### src/rtl/data_ram_ctrl_pkg.sv
// Shared definitions for the data RAM controller: funct3 load/store codes,
// FSM state encoding, word/lane constants and the request legality check.
package data_ram_ctrl_pkg;

  localparam int WORD_W = 32;

  localparam logic [2:0] MEM_B  = 3'b000;
  localparam logic [2:0] MEM_H  = 3'b001;
  localparam logic [2:0] MEM_W  = 3'b010;
  localparam logic [2:0] MEM_BU = 3'b100;
  localparam logic [2:0] MEM_HU = 3'b101;

  typedef enum logic [1:0] {
    ST_IDLE = 2'd0,
    ST_RD   = 2'd1,
    ST_RDW  = 2'd2,
    ST_WR   = 2'd3
  } state_t;

  // True when a request must be answered with an error instead of a RAM access.
  // Unsigned modes only make sense for loads, so a store with mode[2]=1 is illegal.
  function automatic logic req_illegal(input logic       wr,
                                       input logic [2:0] mode,
                                       input logic [1:0] lane);
    logic bad;
    bad = 1'b0;
    case (mode)
      MEM_B, MEM_BU: bad = 1'b0;
      MEM_H, MEM_HU: bad = lane[0];
      MEM_W:         bad = (lane != 2'b00);
      default:       bad = 1'b1;
    endcase
    if (wr && mode[2]) bad = 1'b1;
    return bad;
  endfunction

endpackage

### src/rtl/data_ram_ctrl_byte_lane.sv
// Combinational lane unit for the data RAM controller.
//  - extract: pulls the addressed byte/half out of a RAM word and sign- or
//    zero-extends it according to funct3.
//  - merge: replaces only the addressed byte/half of a RAM word with the low
//    bits of the store data; all other lanes pass through unchanged.
// Ports:
//  i_word    in   32  word read from RAM
//  i_wdata   in   32  store data (low bits significant)
//  i_mode    in   3   funct3 code
//  i_lane    in   2   byte address [1:0]
//  o_ext     out  32  extended load data
//  o_merged  out  32  read-modify-write result
module data_ram_ctrl_byte_lane
  import data_ram_ctrl_pkg::*;
(
  input  logic [WORD_W-1:0] i_word,
  input  logic [WORD_W-1:0] i_wdata,
  input  logic [2:0]        i_mode,
  input  logic [1:0]        i_lane,
  output logic [WORD_W-1:0] o_ext,
  output logic [WORD_W-1:0] o_merged
);

  logic [4:0]        w_sh_b;
  logic [4:0]        w_sh_h;
  logic [WORD_W-1:0] w_word_b;
  logic [WORD_W-1:0] w_word_h;
  logic [7:0]        w_byte;
  logic [15:0]       w_half;
  logic [WORD_W-1:0] w_mask_b;
  logic [WORD_W-1:0] w_mask_h;
  logic [WORD_W-1:0] w_data_b;
  logic [WORD_W-1:0] w_data_h;

  assign w_sh_b   = {i_lane, 3'b000};
  assign w_sh_h   = {i_lane[1], 4'b0000};
  assign w_word_b = i_word >> w_sh_b;
  assign w_word_h = i_word >> w_sh_h;
  assign w_byte   = w_word_b[7:0];
  assign w_half   = w_word_h[15:0];

  assign w_mask_b = 32'h0000_00FF << w_sh_b;
  assign w_mask_h = 32'h0000_FFFF << w_sh_h;
  assign w_data_b = {24'd0, i_wdata[7:0]} << w_sh_b;
  assign w_data_h = {16'd0, i_wdata[15:0]} << w_sh_h;

  always_comb begin
    o_ext = i_word;
    case (i_mode)
      MEM_B:   o_ext = {{24{w_byte[7]}}, w_byte};
      MEM_BU:  o_ext = {24'd0, w_byte};
      MEM_H:   o_ext = {{16{w_half[15]}}, w_half};
      MEM_HU:  o_ext = {16'd0, w_half};
      default: o_ext = i_word;
    endcase
  end

  always_comb begin
    o_merged = i_wdata;
    case (i_mode)
      MEM_B:   o_merged = (i_word & ~w_mask_b) | w_data_b;
      MEM_H:   o_merged = (i_word & ~w_mask_h) | w_data_h;
      default: o_merged = i_wdata;
    endcase
  end

endmodule

### src/rtl/data_ram_ctrl.sv
// Data RAM controller: sequences all LSU load/store traffic into the
// word-wide data RAM. Loads read a word and extract a lane; sub-word stores
// do read-modify-write; word stores write directly. Sole driver of the RAM.
//
// state   | meaning
// --------+-----------------------------------------------------------
// ST_IDLE | ready for a request; also the cycle a response is presented
// ST_RD   | RAM read issued for the latched word address
// ST_RDW  | RAM read data available; extract (load) or merge (store)
// ST_WR   | RAM write issued with the latched or merged word
//
// Ports:
//  i_clk, i_rst        clock, synchronous active-high reset
//  i_req_*/o_req_ready request port (accepted when valid & ready)
//  o_resp_*            one-cycle response pulse with data/error
//  o_ram_*/i_ram_rdata data RAM port, read data one cycle after the read
module data_ram_ctrl
  import data_ram_ctrl_pkg::*;
#(
  parameter int ADDR_WIDTH = 16,
  parameter int DATA_WIDTH = 32
) (
  input  logic                  i_clk,
  input  logic                  i_rst,
  input  logic                  i_req_valid,
  output logic                  o_req_ready,
  input  logic                  i_req_wr,
  input  logic [2:0]            i_req_mode,
  input  logic [ADDR_WIDTH-1:0] i_req_addr,
  input  logic [DATA_WIDTH-1:0] i_req_wdata,
  output logic                  o_resp_valid,
  output logic [DATA_WIDTH-1:0] o_resp_rdata,
  output logic                  o_resp_err,
  output logic                  o_ram_ena,
  output logic                  o_ram_wr_flag,
  output logic [ADDR_WIDTH-1:0] o_ram_addr,
  output logic [DATA_WIDTH-1:0] o_ram_wdata,
  input  logic [DATA_WIDTH-1:0] i_ram_rdata
);

  state_t                r_state;
  logic                  r_wr;
  logic [2:0]            r_mode;
  logic [ADDR_WIDTH-1:0] r_addr;
  logic [DATA_WIDTH-1:0] r_wdata;
  logic                  r_resp_valid;
  logic [DATA_WIDTH-1:0] r_resp_rdata;
  logic                  r_resp_err;

  logic                  w_accept;
  logic [DATA_WIDTH-1:0] w_ext;
  logic [DATA_WIDTH-1:0] w_merged;

  assign w_accept = i_req_valid && (r_state == ST_IDLE);

  data_ram_ctrl_byte_lane u_lane (
    .i_word   (i_ram_rdata),
    .i_wdata  (r_wdata),
    .i_mode   (r_mode),
    .i_lane   (r_addr[1:0]),
    .o_ext    (w_ext),
    .o_merged (w_merged)
  );

  always_ff @(posedge i_clk) begin
    if (i_rst) begin
      r_state      <= ST_IDLE;
      r_wr         <= 1'b0;
      r_mode       <= 3'b000;
      r_addr       <= '0;
      r_wdata      <= '0;
      r_resp_valid <= 1'b0;
      r_resp_rdata <= '0;
      r_resp_err   <= 1'b0;
    end else begin
      // Response registers default to idle so every response is a single pulse.
      r_resp_valid <= 1'b0;
      r_resp_rdata <= '0;
      r_resp_err   <= 1'b0;
      case (r_state)
        ST_IDLE: begin
          if (w_accept) begin
            r_wr    <= i_req_wr;
            r_mode  <= i_req_mode;
            r_addr  <= i_req_addr;
            r_wdata <= i_req_wdata;
            if (req_illegal(i_req_wr, i_req_mode, i_req_addr[1:0])) begin
              r_resp_valid <= 1'b1;
              r_resp_err   <= 1'b1;
            end else if (i_req_wr && (i_req_mode == MEM_W)) begin
              r_state <= ST_WR;
            end else begin
              r_state <= ST_RD;
            end
          end
        end
        ST_RD: r_state <= ST_RDW;
        ST_RDW: begin
          if (r_wr) begin
            // Merged word reuses the store-data register so WR always writes r_wdata.
            r_wdata <= w_merged;
            r_state <= ST_WR;
          end else begin
            r_resp_valid <= 1'b1;
            r_resp_rdata <= w_ext;
            r_state      <= ST_IDLE;
          end
        end
        ST_WR: begin
          r_resp_valid <= 1'b1;
          r_state      <= ST_IDLE;
        end
        default: r_state <= ST_IDLE;
      endcase
    end
  end

  assign o_req_ready   = (r_state == ST_IDLE);
  assign o_resp_valid  = r_resp_valid;
  assign o_resp_rdata  = r_resp_rdata;
  assign o_resp_err    = r_resp_err;
  // Gated by reset so an in-flight write cannot commit on the reset edge.
  assign o_ram_ena     = ~i_rst && ((r_state == ST_RD) || (r_state == ST_WR));
  assign o_ram_wr_flag = ~i_rst && (r_state == ST_WR);
  assign o_ram_addr    = {r_addr[ADDR_WIDTH-1:2], 2'b00};
  assign o_ram_wdata   = r_wdata;

endmodule

### config.mk
export PLATFORM = asap7
export DESIGN_NAME = data_ram_ctrl
export DESIGN_NICKNAME = d
export VERILOG_FILES = /design/src/rtl/data_ram_ctrl_pkg.sv /design/src/rtl/data_ram_ctrl_byte_lane.sv /design/src/rtl/data_ram_ctrl.sv
export SDC_FILE = /design/constraint.sdc
export NUM_CORES = 1
export LEC_CHECK = 0
export ABC_AREA = 0
export BUFFER_PORTS_ARGS = -buffer_cell BUFx2_ASAP7_75t_R
export CAP_MARGIN = 10
export CORE_MARGIN = 1
export CORE_UTILIZATION = 48
export CORNER = TC
export CTS_CLUSTER_DIAMETER = 30
export DETAILED_ROUTE_END_ITERATION = 7
export PLACE_DENSITY = 0.87
export SLEW_MARGIN = 20
export SYNTH_ARGS = -nofsm -noshare
export SYNTH_HDL_FRONTEND = slang
export SYNTH_SLANG_ARGS = --single-unit
### constraint.sdc
# times in ps, capacitances in fF
create_clock -name i_clk -period 264 [get_ports i_clk]
set_input_delay 0 -clock i_clk [delete_from_list [all_inputs] [get_ports i_clk]]
set_output_delay 0 -clock i_clk [all_outputs]
set_load 0.5 [all_outputs]
Word level (Yosys, flattened, before mapping). Cells that the tools add are included.

Equal/unequal tests: 14. Shifts and indexed selects: 6. Muxes and demuxes: 19. Bitwise operators: 9. Reductions and logical operators: 18.

Operator list (count): $pmux W32 S2 (2); $pmux W32 S4 (1); $and A32 B32 Y32 (2); $mux W32 (2); $not A32 Y32 (2); $or A32 B32 Y32 (2); $shl A16 B5 Y32 (1); $shl A16 B5 Y32 const A (1); $shl A8 B5 Y32 (1); $shl A8 B5 Y32 const A (1); $shr A32 B5 Y16 (1); $shr A32 B5 Y8 (1); $eq A3 B3 Y1 const B (4); $mux W2 (4); $pmux W2 S4 (1); $mux W1 (7); $eq A3 B1 Y1 const B (2); $logic_not A3 Y1 (2); $pmux W1 S3 (2); $reduce_or A2 Y1 (3); $logic_and A1 B1 Y1 (5); $eq A2 B2 Y1 const B (2); $ne A2 B2 Y1 const B (2); $reduce_and A2 Y1 (2); other kinds (10) (13).

Register bits: 88. Input port bits: 87. Output and inout bits: 85. Word-level logic and storage cells: 74.

Depth between registers and ports, before layout. Gate-level depths: netlist of run 1.

Word-level depth: 10. Mapped depth: 8. Gate-level depth less buffers: 5.

Cells and area by module. A second synthesis of run 1 with hierarchy kept.

Cell total of the unflattened synthesis: 645. Area, all modules: 75.860 µm².

By module, submodules not included: data_ram_ctrl (times used 1, cells an instance 452, area each 55.244 µm², seq. area each 25.661 µm²); data_ram_ctrl_byte_lane (times used 1, cells an instance 193, area each 20.616 µm², seq. area each 0.000 µm²).

Worst setup path after synthesis of run 1. OpenSTA, ideal clock, no wires.

Path kind: register to register. From: register r_addr[1]. To: register r_resp_rdata[22] (netlist: o_resp_rdata[22]). Library setup time: 18.0 ps. Arrival: 244.1 ps. Setup slack: 1.9 ps. Stages on the path, launching flop included: 8. Buffers on the path: 2. Path through: DFFHQNx1 -> BUFx6f -> NAND2x2 -> OA211x2 -> OR3x1 -> AOI21x1 -> BUFx6f -> OA21x2.

Word-level cells in the longest chain between the ends: 2. Elaborated cells on any way between the ends: 3. Classes of those cells: shift (2); mux (1).

RTL lines: start: declaration (RTL line data_ram_ctrl.sv:44) `logic [ADDR_WIDTH-1:0] r_addr;`; start signal: assignment (RTL line data_ram_ctrl.sv:85) `r_addr <= i_req_addr;`; $shr A32 B5 Y16 / $shr A32 B5 Y8 (equally long branches) (RTL line data_ram_ctrl_byte_lane.sv:38, data_ram_ctrl_byte_lane.sv:37); $pmux W32 S4 * (RTL line data_ram_ctrl_byte_lane.sv:49) `case (i_mode)`; end signal: assignment (RTL line data_ram_ctrl.sv:105) `r_resp_rdata <= w_ext;`; end: declaration (RTL line data_ram_ctrl.sv:47) `logic [DATA_WIDTH-1:0] r_resp_rdata;`.

Mark *: on every way between the ends. The rest lies on a longest branch, timed or not. A chain may end at the register's enable or synchronous reset.

Worst setup path in the final report of run 1.
From: register r_addr[1]. To: register r_resp_rdata[23] (netlist: o_resp_rdata[23]).

The elaborated chain is that of the path after synthesis.

==> results of run 1 <==
==> routing by layer <==
layer | vias up | wire, um | part of all wire, %
M1 | 2693 | - | -
M2 | 3633 | 618 | 28
M3 | 733 | 1190 | 53
M4 | 130 | 331 | 15
M5 | 0 | 106 | 4.7
M6 | 0 | 0 | 0
M7 | - | 0 | 0
==> final cells by class <==
type	count	area, sq um	share of cell area [%]
multi-input combinational	331	35.1	35.0
timing repair buffer	408	31.0	31.0
sequential	88	25.7	25.6
inverter	93	4.13	4.12
tap	88	2.57	2.56
clock buffer	12	1.31	1.31
clock inverter	4	0.321	0.320
tie	2	0.0875	0.0873
==> metrics by stage <==
stage,TNS [ps],area (sq um),std cells
floorplan,0,69.4,571
global placement,0,82.9,800
detailed placement,0,82.9,800
CTS,0,96.4,980
global route,-32.5,100,1026
finish,0,100,1026
==> flip-flops by register name, indices dropped and copies added, names as in the netlist <==
name and flops:
r_state 2, r_wr 1, o_resp_rdata 32, r_addr 16
o_resp_err 1, o_resp_valid 1, r_mode 3, o_ram_wdata 32
==> worst paths after layout <==
kind | endpoint | slack (ps) | depth (start not counted)
setup reg to reg | o_resp_rdata[23]$_SDFF_PP0_ | 2 | 7
setup / recovery | o_resp_rdata[23]$_SDFF_PP0_ | 2 | 7
hold reg to reg | o_ram_wdata[27]$_SDFFE_PP0P_ | 63 | 1
hold / removal | o_ram_wdata[13]$_SDFFE_PP0P_ | 2 | 4
==> power by group through the flow <==
stage	clock network, uW	logic, uW	registers (uW)
after detailed placement	0	295	473
final	233	371	457
after CTS	232	342	457
after global routing	244	383	458
after global placement	0	290	473
after floorplan	0	219	467
==> cell usage in the layout (no fill, tap or decap), drive strengths merged, types with 2 or more instances in the layout <==
cell type	netlist	final
AO21	57	57
NAND2	31	31
NOR2	5	5
AO32	17	17
AO222	7	7
AND3	28	28
DFFHQN	88	88
TIELO	1	2
AO221	9	9
INV	93	97
OR3	19	19
OA21	26	26
AND2	35	36
AO22	9	9
BUF	58	420
AOI21	11	11
AOI221	8	8
OA211	48	48
OAI21	16	16
==> worst min-delay path: stages <==
cell     delay, ps
BUFx2           15
BUFx2           20
AO221x1         26
AO32x1          25
==> cell families after synthesis <==
group	after synthesis
simple gates	120
buf+inv	151
flops	88
other cells	1
compound gates	210
==> cells in the mapped netlist (8+ instances only) <==
master / instances / area, sq um
INVx1: 91 / 3.98
AND2x2: 33 / 2.89
AND3x1: 28 / 2.45
NAND2x1: 28 / 2.45
AO22x1: 9 / 1.18
OAI21x1: 16 / 1.87
BUFx2: 49 / 3.57
OA211x2: 48 / 5.60
OR3x1: 19 / 1.66
AOI21x1: 11 / 1.28
AO21x1: 57 / 4.99
OA21x2: 26 / 2.65
AO32x1: 17 / 1.98
DFFHQNx1: 88 / 25.7
AOI221x1: 8 / 1.63
AO221x1: 9 / 1.31
==> timing repair <==
item,CTS,global route
hold buffers,164,36
setup buffers,0,9
setup endpoints to repair,0,26
gates resized for setup,0,6
endpoints found under the hold margin,87,31
==> qor.yml, run 1 <==
outcome: "finished, final reports clean"
grt.total_usage_pct: 13.1
firstDrtPassIters: 6
cts-root-buf: "BUFx4"
viasPerCell: 7.01
cpPeakStageDelay_ps: 76
synthAdderAreaFrac_pct: 0
drt-initial-drc-count: 230
clk_latency_ps: 67
cp_top_family: "compound AO/OA/AOI/OAI gates"
grt_pass1_vias: 6629
synthArstFlopShare_pct: 0
portBuffers: 169
coreArea_sq_um: 142
p_per_area_nw_per_um2: 10600
fin_ws_ps: 1.84
grt_busiest_layer: "M3"
cts_sinks: 88
worstPathArrival_ps: 316
hold_viol: 0
vdd_drop_max_mv: 3.34
place.gp.congestion: 0.585
yosys_warnings: 1
clk_pin_slew_ps: 29
cts_tree: "done"
clock.fmax_ghz: 3.81
m2_usage_pct: 24.4
dp_slack_ps: 2.51
fp.dieW_um: 14.0
finalClockSkew_ps: 4.99
area_delta_synth_final_pct: 44.5
n_fill_cell: 585
final_core_util_pct: 70.3
drc_errors: 0
wl_per_cell_um: 2.19
tightest_slew_ps: 66.2
yosysSeqAreaShare_pct: 37.0
critPathLaunchType: "flip-flop"
crit_path_max_fanout: 16
row_count: 44
synth-seq-cells: 88
rsz0062_at_grt: "true"
power.switching_uw: 336
post-route-min-period_ps: 262
synth_comb_area_leader: "compound AO/OA/AOI/OAI gates"
layout-drive-gt1-share_pct: 58.7
h-tree-depth: 3
p_seq_share_pct: 43.1
crit_path_start: "r_addr[1]$_SDFFE_PP0P_"
vias: 7189
hold_path_startpoint: "i_ram_rdata[13]"
totalWireLength_mm: 2.24
setup_viol: 0
n_antenna_cell: 0
crit_type: "flip-flop to flip-flop"
post-route-period-util_pct: 99.3
slowest_stage: "DFFHQNx2"
ios: 172
finalPower_uw: 1060
syn_avg_cell_area_sq_um: 0.122
grt_overflow: 0
intPower_uw: 725
cp-end-kind: "flip-flop"
postRouteAntennaNets: 0
hp-class: "input pin to flip-flop"
crit_required_ps: 318
synth_cell_types: 30
grt_use_m3_pct: 29.6
synthXorXnorAreaFrac_pct: 0
die-area_sq_um: 197
synth_ff_type: "DFFHQNx1"
slew_headroom_pct: 79.3
synthSimpleGateAreaFrac_pct: 15.6
die_h_um: 14.0
hold_ws_ps: 2.44
pwr-share-comb_pct: 35.0
nNetsFinal: 1020
critPathBufInv: 2
cts_buffers: 9
power.share.clock_pct: 22.0
m4_usage_pct: 4.82
r2r_start: "r_addr[1]$_SDFFE_PP0P_"
cp_common_cell: "BUFx6f"
leakage_uw: 0.0923
switching_share_pct: 31.7
synth-compound-area-share_pct: 34.6
clockBufferDepth: 2
cap_viol_max_count: 0
grt_max_degree: 42
synth_cells: 570
path_cells: "BUFx6f -> NAND2x2 -> OA211x2 -> OR3x1 -> AOI21x1 -> BUFx6f -> OA21x2"
synth_area_sq_um: 69.3
dp.final_hpwl_mm: 1.43
grt_pass1_wl_mm: 3.25
drv_slew: 0
start_util_pct: 48.7
Power figures use the tool's default switching activity.
==> run 2, diff against run 1 <==
--- a/config.mk
+++ b/config.mk
@@ -15,4 +15,5 @@
 export DETAILED_ROUTE_END_ITERATION = 7
 export PLACE_DENSITY = 0.87
+export REMOVE_ABC_BUFFERS = 1
 export SLEW_MARGIN = 20
 export SYNTH_ARGS = -nofsm -noshare
==> constraint.sdc (replaced) <==
# times in ps, capacitances in fF
create_clock -name i_clk -period 264 [get_ports i_clk]
set_input_delay 0 -clock i_clk [delete_from_list [all_inputs] [get_ports i_clk]]
set_output_delay 0 -clock i_clk [all_outputs]
set_load 1 [all_outputs]
==> qor.yml, run 2 (same netlist as run 1, synthesis figures left out) <==
outcome: "finished, final reports clean"
fin_ws_ps: 2.68  # +0.839 ps
portBuffers: 169  # unchanged
cts_tree: "done"
nNetsFinal: 1019  # -0.098%
start_util_pct: 48.7  # unchanged
die_h_um: 14.0  # unchanged
h-tree-depth: 3  # unchanged
drc_errors: 0  # unchanged
place_inst: 804  # +0.50%
area_delta_synth_final_pct: 45.2
firstDrtPassIters: 4  # -2
p_per_area_nw_per_um2: 10700  # +1.1%
clk_pin_slew_ps: 28  # about the same
ios: 172  # unchanged
hold_viol: 0  # unchanged
drt-initial-drc-count: 166  # -28%
finalClockSkew_ps: 4.67  # -0.318 ps
cap_viol_max_count: 0  # unchanged
crit_path_max_fanout: 41  # +25
drv_slew: 0  # unchanged
final_cell_mix: "372 x BUFx2, 91 x INVx1, 86 x DFFHQNx1"
post_dp_cell_area_sq_um: 83.5  # +0.77%
switching_share_pct: 31.9  # +0.25 points
cpPeakStageDelay_ps: 66  # -9 ps
post-route-min-period_ps: 261  # -0.839 ps
crit_type: "flip-flop to flip-flop"
vias: 7025  # -2.3%
power.switching_uw: 344  # +2.4%
wl_m2_um: 625  # +1.1%
slowest_stage: "DFFHQNx2"
postLayoutCellArea_sq_um: 101  # +0.45%
critPathLaunchType: "flip-flop"
n_fill_cell: 592  # +1.2%
fp.dieW_um: 14.0  # unchanged
layout-drive-gt1-share_pct: 58.6  # -0.15 points
r2r_cells: 6  # -1
grt_pass1_wl_mm: 3.17  # -2.4%
power.share.clock_pct: 23.0  # +1.0 points
grt.total_usage_pct: 12.7  # -0.43 points
tightest_slew_ps: 62.6  # -3.54 ps
coreArea_sq_um: 142  # unchanged
n_antenna_cell: 0  # unchanged
setup_tns_ps: 0  # unchanged
clock.fmax_ghz: 3.83  # +0.32%
grt_overflow: 0  # unchanged
clockBufferDepth: 2  # unchanged
cts_buffers: 9  # unchanged
cp-end-kind: "flip-flop"
holdPathStages: 4  # unchanged
hp-class: "input pin to flip-flop"
dp.final_hpwl_mm: 1.41  # -1.7%
setup_viol: 0  # unchanged
pwr-share-comb_pct: 34.6  # -0.4 points
cts-root-buf: "BUFx4"
instances_no_fill: 1025  # -0.097%
grt_pass1_vias: 6583  # -0.69%
layout_commonest_cell: "BUFx2"
dr_wl_m4_um: 312  # -5.7%
postRouteAntennaNets: 0  # unchanged
intPower_uw: 734  # +1.2%
grt_max_degree: 42  # unchanged
leakage_uw: 0.0928  # +0.57%
rsz0062_at_grt: "false"
place.gp.congestion: 0.575  # -1.7%
cts_sinks: 88  # unchanged
p_seq_share_pct: 42.4  # -0.7 points
post-route-period-util_pct: 99.0  # -0.32 points
crit_required_ps: 315  # -3 ps
slew_headroom_pct: 80.4  # +1.1 points
wl_per_cell_um: 2.07  # -5.5%
hold_ws_ps: 4.41  # +1.96 ps
die-area_sq_um: 197  # unchanged
m3_length_mm: 1.08  # -9.4%
path_cells: "BUFx6f -> BUFx24 -> OR2x2 -> OA211x2 -> OR3x1 -> AOI221x1"
dp_slack_ps: -3.39  # -5.90 ps
totalWireLength_mm: 2.12  # -5.6%
vdd_drop_max_mv: 4.11  # +23%
row_count: 44  # unchanged
clk_latency_ps: 67  # about the same
viasPerCell: 6.85  # -2.2%
worstPathArrival_ps: 312  # -4 ps
==> run 2: changes by cell type in the layout (fill, tap and decap cells not counted), sizes merged <==
cell	before	now
AND2	36	35
BUF	420	419
CKINVDC	0	1
==> run 2: worst max-delay path, delay by kind of cell (launching register included) <==
family          cells  cell delay (ps)
compound gates      2               53
simple gates        2               62
buf+inv             2               56
flops               1               66
==> run 2: power groups by stage <==
stage	Sequential [uW]	Clock (uW)	Combinational, uW
floorplan	481	0	179
global placement	474	0	298
detailed placement	475	0	304
CTS	458	248	352
global route	459	261	386
finish	457	248	373
==> run 2: final timing paths <==
path	slack, ps	to	start
min reg2reg	62	o_ram_wdata[28]$_SDFFE_PP0P_	o_ram_wdata[28]$_SDFFE_PP0P_
min	4	o_ram_wdata[15]$_SDFFE_PP0P_	i_ram_rdata[15]
max	3	o_ram_wdata[31]$_SDFFE_PP0P_	r_addr[1]$_SDFFE_PP0P_
max reg2reg	3	o_ram_wdata[31]$_SDFFE_PP0P_	r_addr[1]$_SDFFE_PP0P_
==> run 2: area by class of cell <==
cell class              instances  area [sq um]  share of cell area, %
clock buffers                  11          1.33                   1.32
clock inverters                 5         0.642                  0.637
inverters                      93          4.13                   4.10
multi-input cells             330          34.9                   34.7
flip-flops and latches         88          25.7                   25.5
well taps                      88          2.57                   2.55
tie cells                       2        0.0875                 0.0869
repair buffers                408          31.3                   31.1
==> run 2: timing repair <==
| item | CTS | global route |
|---|---|---|
| setup buffers | 1 | 2 |
| endpoints found under the setup margin | 9 | 39 |
| hold buffers | 166 | 36 |
| hold endpoints to repair | 87 | 25 |
| gates resized for setup | 1 | 2 |
==> run 2: metrics by stage <==
stage,power [uW],utilization [%]
after floorplan,661,-
after global placement,773,58.6
after detailed placement,779,58.6
after CTS,1060,68.6
after global routing,1110,70.7
final,1080,70.7
==> run 2: per-layer routing <==
metal | GRT usage (%) | part of all wire, % | vias up
M7 | 0 | 0 | -
M6 | 0 | 0 | 2
M5 | 4.84 | 4.8 | 4
M4 | 4.70 | 15 | 115
M3 | 27.2 | 51 | 655
M2 | 24.9 | 30 | 3559
M1 | - | - | 2690
==> run 3, diff against run 2 <==
ABC_AREA = 1   (was 0)
CORE_UTILIZATION = 50   (was 48)
PLACE_DENSITY = 0.88   (was 0.87)
==> qor.yml, run 3 <==
die_h_um: 15.1  # +7.7%
grt_busiest_layer: "M3"
portBuffers: 169  # unchanged
worst-path-stages: 8  # +2
area_delta_synth_final_pct: 41.8
start_util_pct: 50.6  # +2.0 points
row_count: 48  # +9.1%
crit_required_ps: 319  # +4 ps
cts_tree: "done"
cts_sinks: 88  # unchanged
leakage_uw: 0.107  # +15%
cap_viol_max_count: 0  # unchanged
fin_ws_ps: -3.67  # -6.35 ps
m3_length_mm: 1.33  # +24%
dp.final_hpwl_mm: 1.60  # +14%
layout-drive-gt1-share_pct: 49.6  # -9.0 points
critPathLaunchType: "flip-flop"
rsz0062_at_grt: "true"
m4_usage_pct: 4.54  # -0.16 points
slowest_stage: "DFFHQNx1"
yosys.area.top_type: "DFFHQNx1"
drt-initial-drc-count: 125  # -25%
m2_usage_pct: 25.3  # +0.39 points
hold_path_startpoint: "i_ram_rdata[26]"
wl_m2_um: 759  # +21%
grt_use_m3_pct: 28.7  # +1.6 points
place.gp.congestion: 0.584  # +1.5%
crit_path_start: "r_state[0]$_SDFFE_PP0P_"
cp_top_family: "buffers and inverters"
post-route-period-util_pct: 101  # +2.4 points
synthTopCellsByArea: "DFFHQNx1 30%, OA21x2 8.6%, AOI21x1 8.6%, NAND2x1 8.2%, NOR2x1 7.8%"
grt_pass1_wl_mm: 3.79  # +20%
path_cells: "INVx1 -> NOR2x2 -> BUFx6f -> NAND2x1 -> OA21x2 -> BUFx2 -> NOR2x1 -> NOR2x1"
synth_cell_types: 27  # -10%
yosysSeqAreaShare_pct: 29.9  # -7.1 points
instances_no_fill: 1258  # +23%
clk_pin_slew_ps: 33  # +4 ps
r2r_slack_ps: -4  # -6 ps
synth-seq-cells: 88  # unchanged
wl_per_cell_um: 2.00  # -3.3%
die-area_sq_um: 228  # +16%
n_antenna_cell: 0  # unchanged
vdd_drop_max_mv: 3.86  # -5.9%
slew_headroom_pct: 73.6  # -6.8 points
outcome: "finished with violations"
totalWireLength_mm: 2.51  # +19%
setup_viol: 3  # +3
cp-end-kind: "flip-flop"
layout_commonest_cell: "BUFx2"
crit_path_max_fanout: 29  # -29%
hp-class: "input pin to flip-flop"
crit_type: "flip-flop to flip-flop"
finalClockSkew_ps: 4.91  # +0.239 ps
grt.total_usage_pct: 13.0  # +0.33 points
cp_common_cell: "NOR2x1"
place_inst: 990  # +23%
synth.top_cell.area_share_pct: 29.9  # -7.1 points
clock.fmax_ghz: 3.74  # -2.4%
grt_max_degree: 33  # -21%
h-tree-depth: 3  # unchanged
violations: "hold timing, setup timing"
cts-root-buf: "BUFx4"
drc_errors: 0  # unchanged
worstPathArrival_ps: 323  # +11 ps
ios: 172  # unchanged
postRouteAntennaNets: 0  # unchanged
syn_avg_cell_area_sq_um: 0.114  # -6.0%
grt_pass1_vias: 7853  # +19%
synth_area_sq_um: 85.8  # +24%
synthTopCellsByCount: "126 x INVx1, 88 x DFFHQNx1, 80 x NAND2x1, 76 x NOR2x1, 72 x OA21x2"
clockBufferDepth: 2  # unchanged
hold_viol: 1  # +1
cpPeakStageDelay_ps: 71  # +5 ps
tightest_slew_ps: 84.5  # +21.8 ps
r2r-end: "o_ram_wdata[1]$_SDFFE_PP0P_"
dr_wl_m4_um: 320  # +2.6%
coreArea_sq_um: 169  # +19%
drv_slew: 0  # unchanged
final_cell_mix: "422 x BUFx2, 125 x INVx1, 87 x DFFHQNx1"
yosys_warnings: 1  # unchanged
nNetsFinal: 1244  # +22%
r2r_start: "r_state[0]$_SDFFE_PP0P_"
post-cts-setup-buffers: 0  # -1
synthArstFlopShare_pct: 0  # unchanged
synth_cells: 750  # +32%
fp.dieW_um: 15.1  # +7.7%
synth_ff_type: "DFFHQNx1"
setup.worst_path.end: "o_ram_wdata[1]$_SDFFE_PP0P_"
viasPerCell: 6.55  # -4.4%
r2r_cells: 8  # +2
post-route-min-period_ps: 268  # +6.35 ps
grt_overflow: 0  # unchanged
clk_latency_ps: 69  # +2 ps
cts_buffers: 9  # unchanged
critPathBufInv: 3  # +1
synth.most_common_cell: "INVx1"
hold_ws_ps: -0.791  # -5.20 ps
firstDrtPassIters: 4  # unchanged
vias: 8240  # +17%
p_per_area_nw_per_um2: 9760  # -8.9%
-- run 3: routing by layer --
| layer | share of wire (%) | vias to the layer above |
|---|---|---|
| M1 | - | 3212 |
| M2 | 30 | 4269 |
| M3 | 53 | 642 |
| M4 | 13 | 111 |
| M5 | 3.9 | 4 |
| M6 | 0 | 2 |
| M7 | 0.040 | - |
-- run 3: logic make-up (layout without fill, tap and decap cells) --
group                  after synthesis  after routing  share of synthesized area [%]
other                                1              2                         0.0510
buffers and inverters              191            602                           12.2
AND/OR/NAND/NOR                    201            201                           21.7
AO/OA/AOI/OAI                      269            269                           36.1
flip-flops                          88             88                           29.9
-- run 3: worst reg2reg max path: cells and delay by family, from the launching register on --
family,cells,stage delay (ps)
compound gates,1,24
simple gates,4,83
flops,1,71
buf+inv,3,78
-- run 3: worst min-delay path by stage --
stage / depth (start not counted) / end / slack (ps)
final: 5 / o_resp_rdata[10]$_SDFF_PP0_ / -0.8
after global routing: 5 / o_resp_rdata[10]$_SDFF_PP0_ / -2
after CTS: 5 / o_ram_wdata[13]$_SDFFE_PP0P_ / -26
after detailed placement: 2 / r_addr[5]$_SDFFE_PP0P_ / 27
after global placement: 3 / o_ram_wdata[19]$_SDFFE_PP0P_ / 27
after floorplan: 1 / o_resp_valid$_SDFF_PP0_ / -4
-- run 3: where the power goes --
| part | leakage (uW) | internal, uW | switching, uW |
|---|---|---|---|
| Combinational | 0.0843 | 203 | 243 |
| Sequential | 0.0197 | 428 | 13.9 |
| Clock | 0.00290 | 143 | 155 |
| Total | 0.107 | 774 | 412 |
-- run 3: repair_timing --
| item | 4_1_cts | 5_1_grt |
|---|---|---|
| endpoints found under the hold margin | 88 | 29 |
| gates resized for setup | 0 | 11 |
| endpoints found under the setup margin | 0 | 44 |
| hold buffers | 204 | 48 |
-- run 3: cell type report --
type,count,area (sq um)
fill,797,47.8
sequential,88,25.7
tap,96,2.80
timing repair buffer,458,35.1
tie,2,0.0875
multi-input combinational,470,49.9
clock inverter,3,0.554
inverter,128,5.69
clock buffer,13,1.84
-- run 3: metrics by stage --
step                setup TNS, ps  setup slack [ps]  util (%)  power [uW]  instance area [sq um]
floorplan                  -15997              -340         -         712                   81.0
global placement                0              12.8      59.2         816                    100
detailed placement              0              5.18      59.2         821                    100
CTS                             0              4.46      69.4        1160                    118
global route                -23.9             -5.39      71.8        1210                    122
finish                      -7.04             -3.67      71.8        1190                    122
